<file path="src/rtl/dt_skel.sv">
// Skeleton scan over the 128x128 distance-transform result: an interior pixel is kept when it
// is non-zero and not smaller than any of its N/W/E/S neighbours; bits are packed 16 per word.
module dt_skel (
    input  logic        clk,
    input  logic        reset,
    input  logic        start,
    output logic        busy,
    output logic        done,
    output logic        res_rd,
    output logic [13:0] res_addr,
    input  logic [7:0]  res_di,
    output logic        sk_wr,
    output logic [9:0]  sk_addr,
    output logic [15:0] sk_do,
    output logic [7:0]  max_dist,
    output logic [13:0] sk_cnt
);

    typedef enum logic [2:0] {IDLE, RD_C, RD_NB, EVAL, WRITE, FIN} state_t;

    state_t      state, state_nx;
    logic [13:0] pos;
    logic [6:0]  row, col;
    logic [1:0]  nb_idx;
    logic [7:0]  centre;
    logic        ge_all;
    logic [15:0] word_sr;
    logic        border;
    logic        rd_nx;
    logic [13:0] addr_nx;
    logic        pix_done;
    logic        pix_bit;

    assign row    = pos[13:7];
    assign col    = pos[6:0];
    assign border = (row == 7'd0) || (row == 7'd127) || (col == 7'd0) || (col == 7'd127);
    assign busy   = (state != IDLE) && (state != FIN);
    assign done   = (state == FIN);

    always_ff @(posedge clk or negedge reset) begin
        if (!reset) state <= IDLE;
        else        state <= state_nx;
    end

    // Read data for the address shown in a cycle is consumed at the end of that same cycle.
    always_comb begin
        state_nx = state;
        rd_nx    = 1'b0;
        addr_nx  = res_addr;
        pix_done = 1'b0;
        pix_bit  = 1'b0;
        case (state)
            IDLE: if (start) state_nx = RD_C;
            RD_C: begin
                if (border) begin
                    pix_done = 1'b1;
                end else begin
                    rd_nx    = 1'b1;
                    addr_nx  = pos;
                    state_nx = RD_NB;
                end
            end
            RD_NB: begin
                case (nb_idx)
                    2'd0: begin
                        if (res_di == 8'd0) begin
                            pix_done = 1'b1;
                        end else begin
                            rd_nx   = 1'b1;
                            addr_nx = pos - 14'd128;
                        end
                    end
                    2'd1: begin
                        rd_nx   = 1'b1;
                        addr_nx = pos - 14'd1;
                    end
                    2'd2: begin
                        rd_nx   = 1'b1;
                        addr_nx = pos + 14'd1;
                    end
                    default: begin
                        rd_nx    = 1'b1;
                        addr_nx  = pos + 14'd128;
                        state_nx = EVAL;
                    end
                endcase
            end
            EVAL: begin
                pix_done = 1'b1;
                pix_bit  = ge_all && (centre >= res_di);
            end
            WRITE:   state_nx = (pos == 14'h3FFF) ? FIN : RD_C;
            FIN:     state_nx = IDLE;
            default: state_nx = IDLE;
        endcase
        if (pix_done) state_nx = (col[3:0] == 4'hF) ? WRITE : RD_C;
    end

    always_ff @(posedge clk or negedge reset) begin
        if (!reset) begin
            res_rd   <= 1'b0;
            res_addr <= 14'd0;
            sk_wr    <= 1'b0;
            sk_addr  <= 10'd0;
            sk_do    <= 16'd0;
            max_dist <= 8'd0;
            sk_cnt   <= 14'd0;
            pos      <= 14'd0;
            nb_idx   <= 2'd0;
            centre   <= 8'd0;
            ge_all   <= 1'b0;
            word_sr  <= 16'd0;
        end else begin
            res_rd   <= rd_nx;
            res_addr <= addr_nx;
            sk_wr    <= 1'b0;
            case (state)
                IDLE: begin
                    if (start) begin
                        max_dist <= 8'd0;
                        sk_cnt   <= 14'd0;
                        pos      <= 14'd0;
                        word_sr  <= 16'd0;
                    end
                end
                RD_C: nb_idx <= 2'd0;
                RD_NB: begin
                    nb_idx <= nb_idx + 2'd1;
                    if (nb_idx == 2'd0) begin
                        centre <= res_di;
                        ge_all <= 1'b1;
                        if (res_di > max_dist) max_dist <= res_di;
                    end else begin
                        ge_all <= ge_all && (centre >= res_di);
                    end
                end
                WRITE: pos <= pos + 14'd1;
                default: ;
            endcase
            // The word is flushed from the WRITE state, which also advances the position.
            if (pix_done) begin
                word_sr <= {word_sr[14:0], pix_bit};
                if (pix_bit) sk_cnt <= sk_cnt + 14'd1;
                if (col[3:0] == 4'hF) begin
                    sk_wr   <= 1'b1;
                    sk_addr <= {row, col[6:4]};
                    sk_do   <= {word_sr[14:0], pix_bit};
                end else begin
                    pos <= pos + 14'd1;
                end
            end
        end
    end

endmodule
</file>
<file path="config.mk">
export PLATFORM = ihp-sg13g2
export DESIGN_NAME = dt_skel
export DESIGN_NICKNAME = d
export VERILOG_FILES = /design/src/rtl/dt_skel.sv
export SDC_FILE = /design/constraint.sdc
export NUM_CORES = 1
export LEC_CHECK = 0
export ABC_AREA = 1
export BUFFER_PORTS_ARGS = -buffer_cell sg13g2_buf_4
export CAP_MARGIN = 20
export CELL_PAD_IN_SITES_DETAIL_PLACEMENT = 1
export CELL_PAD_IN_SITES_GLOBAL_PLACEMENT = 1
export CORE_MARGIN = 18
export CORE_UTILIZATION = 45
export CTS_CLUSTER_DIAMETER = 50
export DETAILED_ROUTE_END_ITERATION = 8
export PLACE_DENSITY_LB_ADDON = 0.3
export REMOVE_ABC_BUFFERS = 1
export SYNTH_ARGS = -nofsm -noshare
export SYNTH_HDL_FRONTEND = slang
export SYNTH_SLANG_ARGS = --single-unit
</file>
<file path="constraint.sdc">
create_clock -name clk -period 2.7 [get_ports clk]
set_input_delay 0.54 -clock clk [delete_from_list [all_inputs] [get_ports clk]]
set_output_delay 0.54 -clock clk [all_outputs]
set_load 0.01 [all_outputs]
</file>
==> results of run 1 <==
## how the worst max path moves through the flow
| stage | to | start | slack (ps) |
|---|---|---|---|
| 2_1_floorplan | sk_addr[0]$_DFFE_PN0P_ | state[0]$_DFFE_PN0P_ | 70 |
| 5_1_grt | sk_do[11]$_DFFE_PN0P_ | pos[0]$_DFF_PN0_ | 190 |
| 4_1_cts | sk_cnt[13]$_DFF_PN0_ | res_di[2] | 430 |
| 3_3_place_gp | sk_cnt[13]$_DFF_PN0_ | res_di[1] | 300 |
| 6_report | sk_cnt[13]$_DFF_PN0_ | res_di[2] | 400 |
| 3_5_place_dp | sk_cnt[13]$_DFF_PN0_ | res_di[2] | 130 |
## logic make-up after synthesis
logic type	Yosys count	share of synthesized area (%)
AND/OR/NAND/NOR	251	21.01
AO/OA/AOI/OAI	161	15.16
buffers and inverters	126	7.769
flip-flops	107	53.19
XOR/XNOR	17	2.504
multiplexers	2	0.3682
## placed cells by master, fill, tap and decap left out, types with 2 or more instances in the layout
cell	Yosys	layout
nand3_1	35	35
nor4_1	3	3
a21o_1	2	2
nor2b_1	6	6
a22oi_1	15	15
mux2_1	2	2
inv_1	97	102
buf_2	4	2
and2_1	2	2
a21oi_1	40	40
buf_1	22	47
nand4_1	8	8
nand2b_1	4	4
nand2_2	8	8
nor2_2	4	4
nand3b_1	3	3
buf_16	0	16
xnor2_1	14	14
nor3_1	9	9
buf_4	0	76
xor2_1	3	3
nand2_1	92	92
dfrbpq_1	107	107
o21ai_1	104	104
nor2_1	71	71
nor3_2	4	4
## metrics by stage
stage	util [%]	worst slack (ps)	area, um^2	total power [mW]	cells
after global routing	56.10	187.1	11880	6.391	784
after CTS	56.10	430.3	11880	6.118	784
after global placement	52.43	296.1	11100	4.671	762
after floorplan	-	70.91	9636	3.898	637
after detailed placement	52.43	129.6	11100	4.752	762
final	56.10	398.2	11880	6.055	784
## worst max-delay path, stage by stage
cell	delay [ps]
buf_4	70
a22oi_1	110
nand2_2	80
nand2_2	40
nand2_2	50
nand2_2	40
nand2_2	50
nand2_2	40
nand4_1	200
nor3_2	180
nand4_1	270
nor3_2	180
nand3_1	250
nor2_2	150
nand3_1	120
nand2_1	70
nand2_1	50
## cell type report
type                    count  share of cell area (%)
clock buffers              17                   6.310
flip-flops and latches    107                   44.14
repair buffers            125                   12.31
multi-input cells         431                   32.41
inverters                  99                   4.599
clock inverters             5                  0.2292
## layer usage
| metal | GRT usage (%) | vias up | wire [um] |
|---|---|---|---|
| Metal5 | 0 | - | 59 |
| Metal4 | 0 | 2 | 441 |
| Metal3 | 12.76 | 78 | 8609 |
| Metal2 | 22.82 | 2241 | 11800 |
| Metal1 | - | 2498 | - |
## report_power, final
| group | switching, mW | internal (mW) | total [mW] |
|---|---|---|---|
| registers | 0.204 | 2.88 | 3.08 |
| logic | 0.929 | 0.690 | 1.62 |
| clock network | 0.459 | 0.893 | 1.35 |
## registers in the layout, indices dropped and copies added (netlist names), 2 cells and up
register / flops
state: 3
sk_addr: 10
max_dist: 8
centre: 8
word_sr: 15
nb_idx: 2
sk_cnt: 14
sk_do: 16
pos: 14
res_addr: 14
==> results.toml, run 1 <==
[status]
status = "finished, violations left"
failed_checks = "fanout limit"

[routing]
wl_per_cell_um = 26.67
dr.pass1.iters = 4
drc = 0
drt_iter0_markers = 224
ant_nets = 0
routed_wl_mm = 20.91
vias_per_cell = 6.147
vias = 4819

[cells_and_area]
fillers = 1446
num_antenna_cells = 0
fin_nets = 792
area_growth_pct = 20.49
multi_input_area_um2 = 3848
drive_above_1_share_pct = 14.54
seqCellArea_um2 = 5242

[die]
n_tap_cell = 0
die-area_um2 = 33850
row_count = 38
initial_core_util_pct = 46.56
dieWidth_um = 184.0
io_pins = 77
core_um2 = 21170
die_h_um = 184.0

[timing]
min_period_over_period_pct = 85.25
rsz0062_at_grt = "false"
worst_hold_slack_ps = 289.5
finalMaxSlewViolations = 0
hold_viol = 0
tightest_slew_ps = 392.2
period_needed_ps = 2302
fin_setup_tns_ps = 0
fin_worst_skew_ps = 7.762
slew_headroom_pct = 84.36
drv_fanout = 1
fmax_ghz = 0.4344
setup_viol = 0

[critical_path]
cp-start-kind = "primary input"
crit_arrival_ps = 2480
endpoint_kind = "flop"
path_max_fanout = 7
crit_type = "in2reg"
timing.rr.end = "sk_cnt[13]$_DFF_PN0_"
worstPathRequired_ps = 2880
r2r_start = "centre[3]$_DFFE_PN0P_"
rr_worst_depth = 17
rrSetupSlack_ps = 470

[yosys]
netlist_instances = 664
synth-main-ff-cell = "dfrbpq_1"
yosys.area.top_type = "dfrbpq_1"
ys_types = 29
synth.most_common_cell = "dfrbpq_1"
synth_warnings = 1
synthTopCellsByArea = "dfrbpq_1 53%, o21ai_1 9.6%, nand2_1 6.8%"
synth_top_area_share_pct = 53.19
ys_seq_area_share_pct = 53.19
synth_common_cells = "107 x dfrbpq_1, 104 x o21ai_1, 97 x inv_1"
syn_area_um2 = 9856
synth-seq-cells = 107
syn_area_per_cell_um2 = 14.84

[flow_run]
maxCapViolCount = 0

[global_routing]
grt_max_degree = 17
grtUsageTotal_pct = 8.611
overflow = 0
first_global_vias = 5052
antenna_found_initial = 0
grt_first_pass_wirelength_mm = 33.67

[clock_network]
cts_tree = "done"
cts_inserted_buffers = 17
clockBufferDepth = 2
postCtsHoldBufs = 0
worstSkewPairLatency_ps = 300
post-cts-setup-buffers = 0
h-tree-depth = 4
post_cts_resized = 0
cts.clk_slew.worst_paths_ps = 30
cts.sinks = 107
cts-root-buf = "buf_8"

[power]
p_per_area_nw_per_um2 = 509.9
power_leakage_nw = 572.8
vdd_drop_max_v = 0.004062

[placed_design]
hpwlAfterDp_mm = 16.36
place_congestion = 0.4717
port_buffers = 76

[min_path]
hold_path_class = "reg2reg"
holdCritStartpoint = "sk_do[2]$_DFFE_PN0P_"
holdPathStages = 2
hold_end = "sk_do[2]$_DFFE_PN0P_"
Power figures use the tool's default switching activity.
==> run 2: changes to the inputs <==
- CORE_UTILIZATION: 45 -> 49
- GPL_ROUTABILITY_DRIVEN: default -> 0
- SLEW_MARGIN: default -> 20
- clock period: 2.7 -> 2.9 ns (I/O delays scaled with it)
==> results.toml, run 2 (synthesized netlist as in run 1, its figures left out) <==
[power]
p_comb_share_pct = 27.1
power_leakage_nw = 479.5
internal-power_mw = 4.150
pwr-share-clk_pct = 22.2
swShare_pct = 26.82
p_per_area_nw_per_um2 = 478.0
p_sw_mw = 1.521
power_frac_seq_pct = 50.7
finalPower_mw = 5.671
vdd_drop_max_v = 0.007100

[routing]
routed_wl_mm = 21.67
drt_iter0_markers = 259
drc = 0
wl_per_cell_um = 27.67
dr.pass1.iters = 4
vias_per_cell = 6.167
ant_nets = 0
vias = 4829

[global_routing]
overflow = 0
first_global_vias = 5081
antenna_found_initial = 0
grtUsageTotal_pct = 9.543
grt_first_pass_wirelength_mm = 34.82
grt_max_degree = 17

[critical_path]
endpoint_kind = "flop"
timing.rr.end = "sk_do[13]$_DFFE_PN0P_"
r2r_start = "pos[0]$_DFF_PN0_"
cp-start-kind = "flop"
path_max_fanout = 8
crit_arrival_ps = 2610
worstPathRequired_ps = 3070
crit_type = "reg2reg"
crit_start = "pos[0]$_DFF_PN0_"
critPathCapture = "sk_do[13]$_DFFE_PN0P_"
rrSetupSlack_ps = 470
rr_worst_depth = 16

[timing]
rsz0062_at_grt = "false"
drv_fanout = 1
slew_headroom_pct = 82.25
setup_viol = 0
fin_worst_skew_ps = 14.41
fmax_ghz = 0.4108
hold_viol = 0
period_needed_ps = 2434
tightest_slew_ps = 445.0
fin_setup_tns_ps = 0
min_period_over_period_pct = 83.94
finalMaxSlewViolations = 0
worst_hold_slack_ps = 289.1

[die]
initial_core_util_pct = 49.94
core_um2 = 19740
dieWidth_um = 177.8
io_pins = 77
die-area_um2 = 31620
n_tap_cell = 0
die_h_um = 177.8
row_count = 37

[cells_and_area]
fin_nets = 791
post_layout_nonfiller_instances = 783
fin_util_pct = 60.11
top_register = "sk_do"
num_antenna_cells = 0
largest_reg_flops = 16
final_cell_mix = "107 x dfrbpq_1, 104 x o21ai_1, 102 x inv_1, 92 x nand2_1, 76 x buf_4"
final_common_cell = "dfrbpq_1"
top_regs = "sk_do: 16 flops, word_sr: 15 flops"
area_growth_pct = 20.38
drive_above_1_share_pct = 14.30

[clock_network]
postCtsHoldBufs = 0
cts-root-buf = "buf_8"
cts.sinks = 107
cts_inserted_buffers = 17
cts_tree = "done"
h-tree-depth = 4
clockBufferDepth = 2
worstSkewPairLatency_ps = 300
post-cts-setup-buffers = 0
post_cts_resized = 0
cts.clk_slew.worst_paths_ps = 30

[min_path]
hold_path_class = "reg2reg"

[placed_design]
hpwlAfterDp_mm = 16.46
port_buffers = 76
dp_cells = 761

[status]
status = "finished, violations left"
failed_checks = "fanout limit"

[flow_run]
maxCapViolCount = 0
==> run 2: cell types whose count changed in the layout (fill, tap and decap cells not counted) <==
cell and change:
buf_2 -2, buf_1 +1
==> run 2: how the worst min path moves through the flow <==
stage	from	to	slack [ps]	cells past startpoint
final	word_sr[6]$_DFFE_PN0P_	word_sr[6]$_DFFE_PN0P_	290	2
after global routing	word_sr[1]$_DFFE_PN0P_	word_sr[1]$_DFFE_PN0P_	310	2
after CTS	word_sr[6]$_DFFE_PN0P_	word_sr[6]$_DFFE_PN0P_	290	2
after detailed placement	word_sr[6]$_DFFE_PN0P_	word_sr[6]$_DFFE_PN0P_	280	2
after global placement	word_sr[7]$_DFFE_PN0P_	word_sr[7]$_DFFE_PN0P_	280	2
after floorplan	word_sr[10]$_DFFE_PN0P_	word_sr[10]$_DFFE_PN0P_	270	2
==> run 2: power groups by stage <==
| stage | Sequential, mW | Clock (mW) | Combinational (mW) |
|---|---|---|---|
| floorplan | 2.90 | 0 | 0.732 |
| global placement | 2.88 | 0 | 1.46 |
| detailed placement | 2.89 | 0 | 1.53 |
| CTS | 2.88 | 1.28 | 1.55 |
| global route | 2.92 | 1.33 | 1.71 |
| finish | 2.87 | 1.26 | 1.54 |
==> run 2: per-stage QoR <==
stage / worst slack [ps] / cell area [um^2]
finish: 465.9 / 11860
global placement: 460.5 / 11090
global route: 179.3 / 11860
floorplan: 270.9 / 9636
CTS: 464.9 / 11860
detailed placement: 310.4 / 11090
==> run 2: layer usage <==
metal	GRT usage, %	up-vias	wire [um]
Metal1	-	2487	-
Metal2	26.64	2283	12760
Metal3	13.11	59	8594
Metal4	0	0	314
Metal5	0	-	0
==> run 2: area by class of cell <==
| type | count | area [um^2] |
|---|---|---|
| Clock buffer | 17 | 749.3 |
| Clock inverter | 5 | 27.22 |
| Fill cell | 1363 | 7873 |
| Multi-Input combinational cell | 431 | 3848 |
| Timing Repair Buffer | 124 | 1452 |
| Inverter | 99 | 546.1 |
| Sequential cell | 107 | 5242 |
==> run 2: worst max-delay path, stage by stage, from the launching register on <==
cell	delay, ps
dfrbpq_1	220
nand2_1	120
nor2_1	120
inv_1	60
nor2_1	190
nand3_1	220
nor2_1	150
inv_1	100
nand4_1	90
nand3_1	100
nand2_1	100
inv_1	80
nor2_2	140
inv_1	190
buf_1	160
buf_1	160
o21ai_1	110
==> run 3: changes to the inputs <==
- CORE_UTILIZATION: 49 -> 45
- clock period: 2.9 -> 2.4 ns (I/O delays scaled with it)
==> results.toml, run 3 (synthesized netlist as in run 1, its figures left out) <==
[status]
status = "finished, violations left"
failed_checks = "fanout limit"

[critical_path]
cp-start-kind = "flop"
worstPathRequired_ps = 2560
endpoint_kind = "flop"
crit_type = "reg2reg"
path_max_fanout = 7
crit_arrival_ps = 2240

[placed_design]
hpwlAfterDp_mm = 16.17
pre_cts_ws_ps = 35.55
port_buffers = 76

[clock_network]
worstSkewPairLatency_ps = 310
cts.clk_slew.worst_paths_ps = 30
post-cts-setup-buffers = 0
cts_tree = "done"
clockBufferDepth = 2
postCtsHoldBufs = 0
cts.sinks = 107
cts-root-buf = "buf_8"
cts_inserted_buffers = 17
h-tree-depth = 4

[flow_run]
maxCapViolCount = 0

[die]
core_um2 = 21170
n_tap_cell = 0
row_count = 38
initial_core_util_pct = 46.56
die-area_um2 = 33850
die_h_um = 184.0
dieWidth_um = 184.0
io_pins = 77

[routing]
ant_nets = 0
dr_wl_metal4_um = 532
route.metal3.wl_mm = 8.632
wl_metal2_mm = 11.92
routed_wl_mm = 21.09
dr.pass1.iters = 4
vias = 4796
drc = 0
drt_iter0_markers = 248
vias_per_cell = 6.079
wl_per_cell_um = 26.72

[timing]
fin_worst_skew_ps = 15.62
finalMaxSlewViolations = 0
slew_headroom_pct = 84.36
period_needed_ps = 2083
rsz0062_at_grt = "false"
postLayoutSetupSlackWorst_ps = 317.1
setup_viol = 0
drv_fanout = 1
fin_setup_tns_ps = 0
worst_hold_slack_ps = 291.4
tightest_slew_ps = 392.3
fmax_ghz = 0.4801
min_period_over_period_pct = 86.79
hold_viol = 0

[cells_and_area]
final_cell_mix = "107 x dfrbpq_1, 104 x o21ai_1, 102 x inv_1, 92 x nand2_1, 76 x buf_4"
num_antenna_cells = 0
drive_above_1_share_pct = 14.45
fin_util_pct = 56.27
top_regs = "sk_do: 16 flops, word_sr: 15 flops"
top_register = "sk_do"
fin_nets = 797
largest_reg_flops = 16
fillers = 1437
area_growth_pct = 20.86
final_common_cell = "dfrbpq_1"

[power]
vdd_drop_max_v = 0.007054
p_per_area_nw_per_um2 = 572.2
power_leakage_nw = 571.7

[global_routing]
grt_first_pass_wirelength_mm = 33.97
grt_max_degree = 17
overflow = 0
first_global_vias = 5081
grtUsageTotal_pct = 8.678
antenna_found_initial = 0

[min_path]
hold_path_class = "reg2reg"
==> run 3: changes by cell type in the layout (fill, tap and decap cells not counted), sizes merged <==
cell  change
buf       +6
==> run 3: final timing paths <==
| kind | startpoint | to | slack [ps] | depth (start not counted) |
|---|---|---|---|---|
| worst min-delay path | word_sr[7]$_DFFE_PN0P_ | word_sr[7]$_DFFE_PN0P_ | 290 | 2 |
| min in group asynchronous | reset | sk_cnt[12]$_DFF_PN0_ | 390 | 1 |
| worst max register to register | pos[1]$_DFF_PN0_ | sk_addr[3]$_DFFE_PN0P_ | 320 | 17 |
| max in group asynchronous | reset | res_addr[13]$_DFFE_PN0P_ | 1340 | 4 |
| worst min register to register | word_sr[7]$_DFFE_PN0P_ | word_sr[7]$_DFFE_PN0P_ | 290 | 2 |
| worst max-delay path | pos[1]$_DFF_PN0_ | sk_addr[3]$_DFFE_PN0P_ | 320 | 17 |
==> run 3: worst max-delay path, cell delays in order, from the launching register on <==
cell and delay (ps):
dfrbpq_1 200, nor2_1 100, inv_1 60, nor2_1 120
nand2_1 90, nor2_1 120, nand2_1 90, nor2_1 130
inv_1 70, nand4_1 70, nand3_1 90, nand2_1 120
inv_1 80, nor2_2 130, buf_1 160, buf_1 160
nor2_1 60, a21oi_1 90
==> run 3: power by group <==
part           total [mW]  internal, mW  switching, mW
Combinational        1.82         0.775           1.05
Sequential           3.47          3.24          0.232
Clock                1.52          1.00          0.516
==> run 3: area by class of cell <==
| type | count | area, um^2 | share of cell area [%] |
|---|---|---|---|
| clock inverter | 5 | 27.22 | 0.2285 |
| sequential | 107 | 5242 | 44.01 |
| inverter | 99 | 546.1 | 4.585 |
| timing repair buffer | 130 | 1499 | 12.58 |
| clock buffer | 17 | 749.3 | 6.291 |
| multi-input combinational | 431 | 3848 | 32.31 |
==> run 3: metrics by stage <==
stage,instance area [um^2],power [mW],cells
global placement,11130,5.256,767
finish,11910,6.816,789
floorplan,9636,4.385,637
CTS,11910,6.885,789
detailed placement,11130,5.333,767
global route,11910,7.189,789
==> run 3: layer usage <==
layer   part of all wire (%)  track usage [%]  up-vias
Metal5                     0                0        -
Metal4                   2.5           0.2655        0
Metal3                    41            12.64       71
Metal2                    57            23.02     2224
Metal1                     -                -     2501
==> run 3: timing repair <==
item                                    in CTS  in global routing
resized for setup                            0                  1
endpoints found under the hold margin        0                  0
endpoints found under the setup margin       0                  1
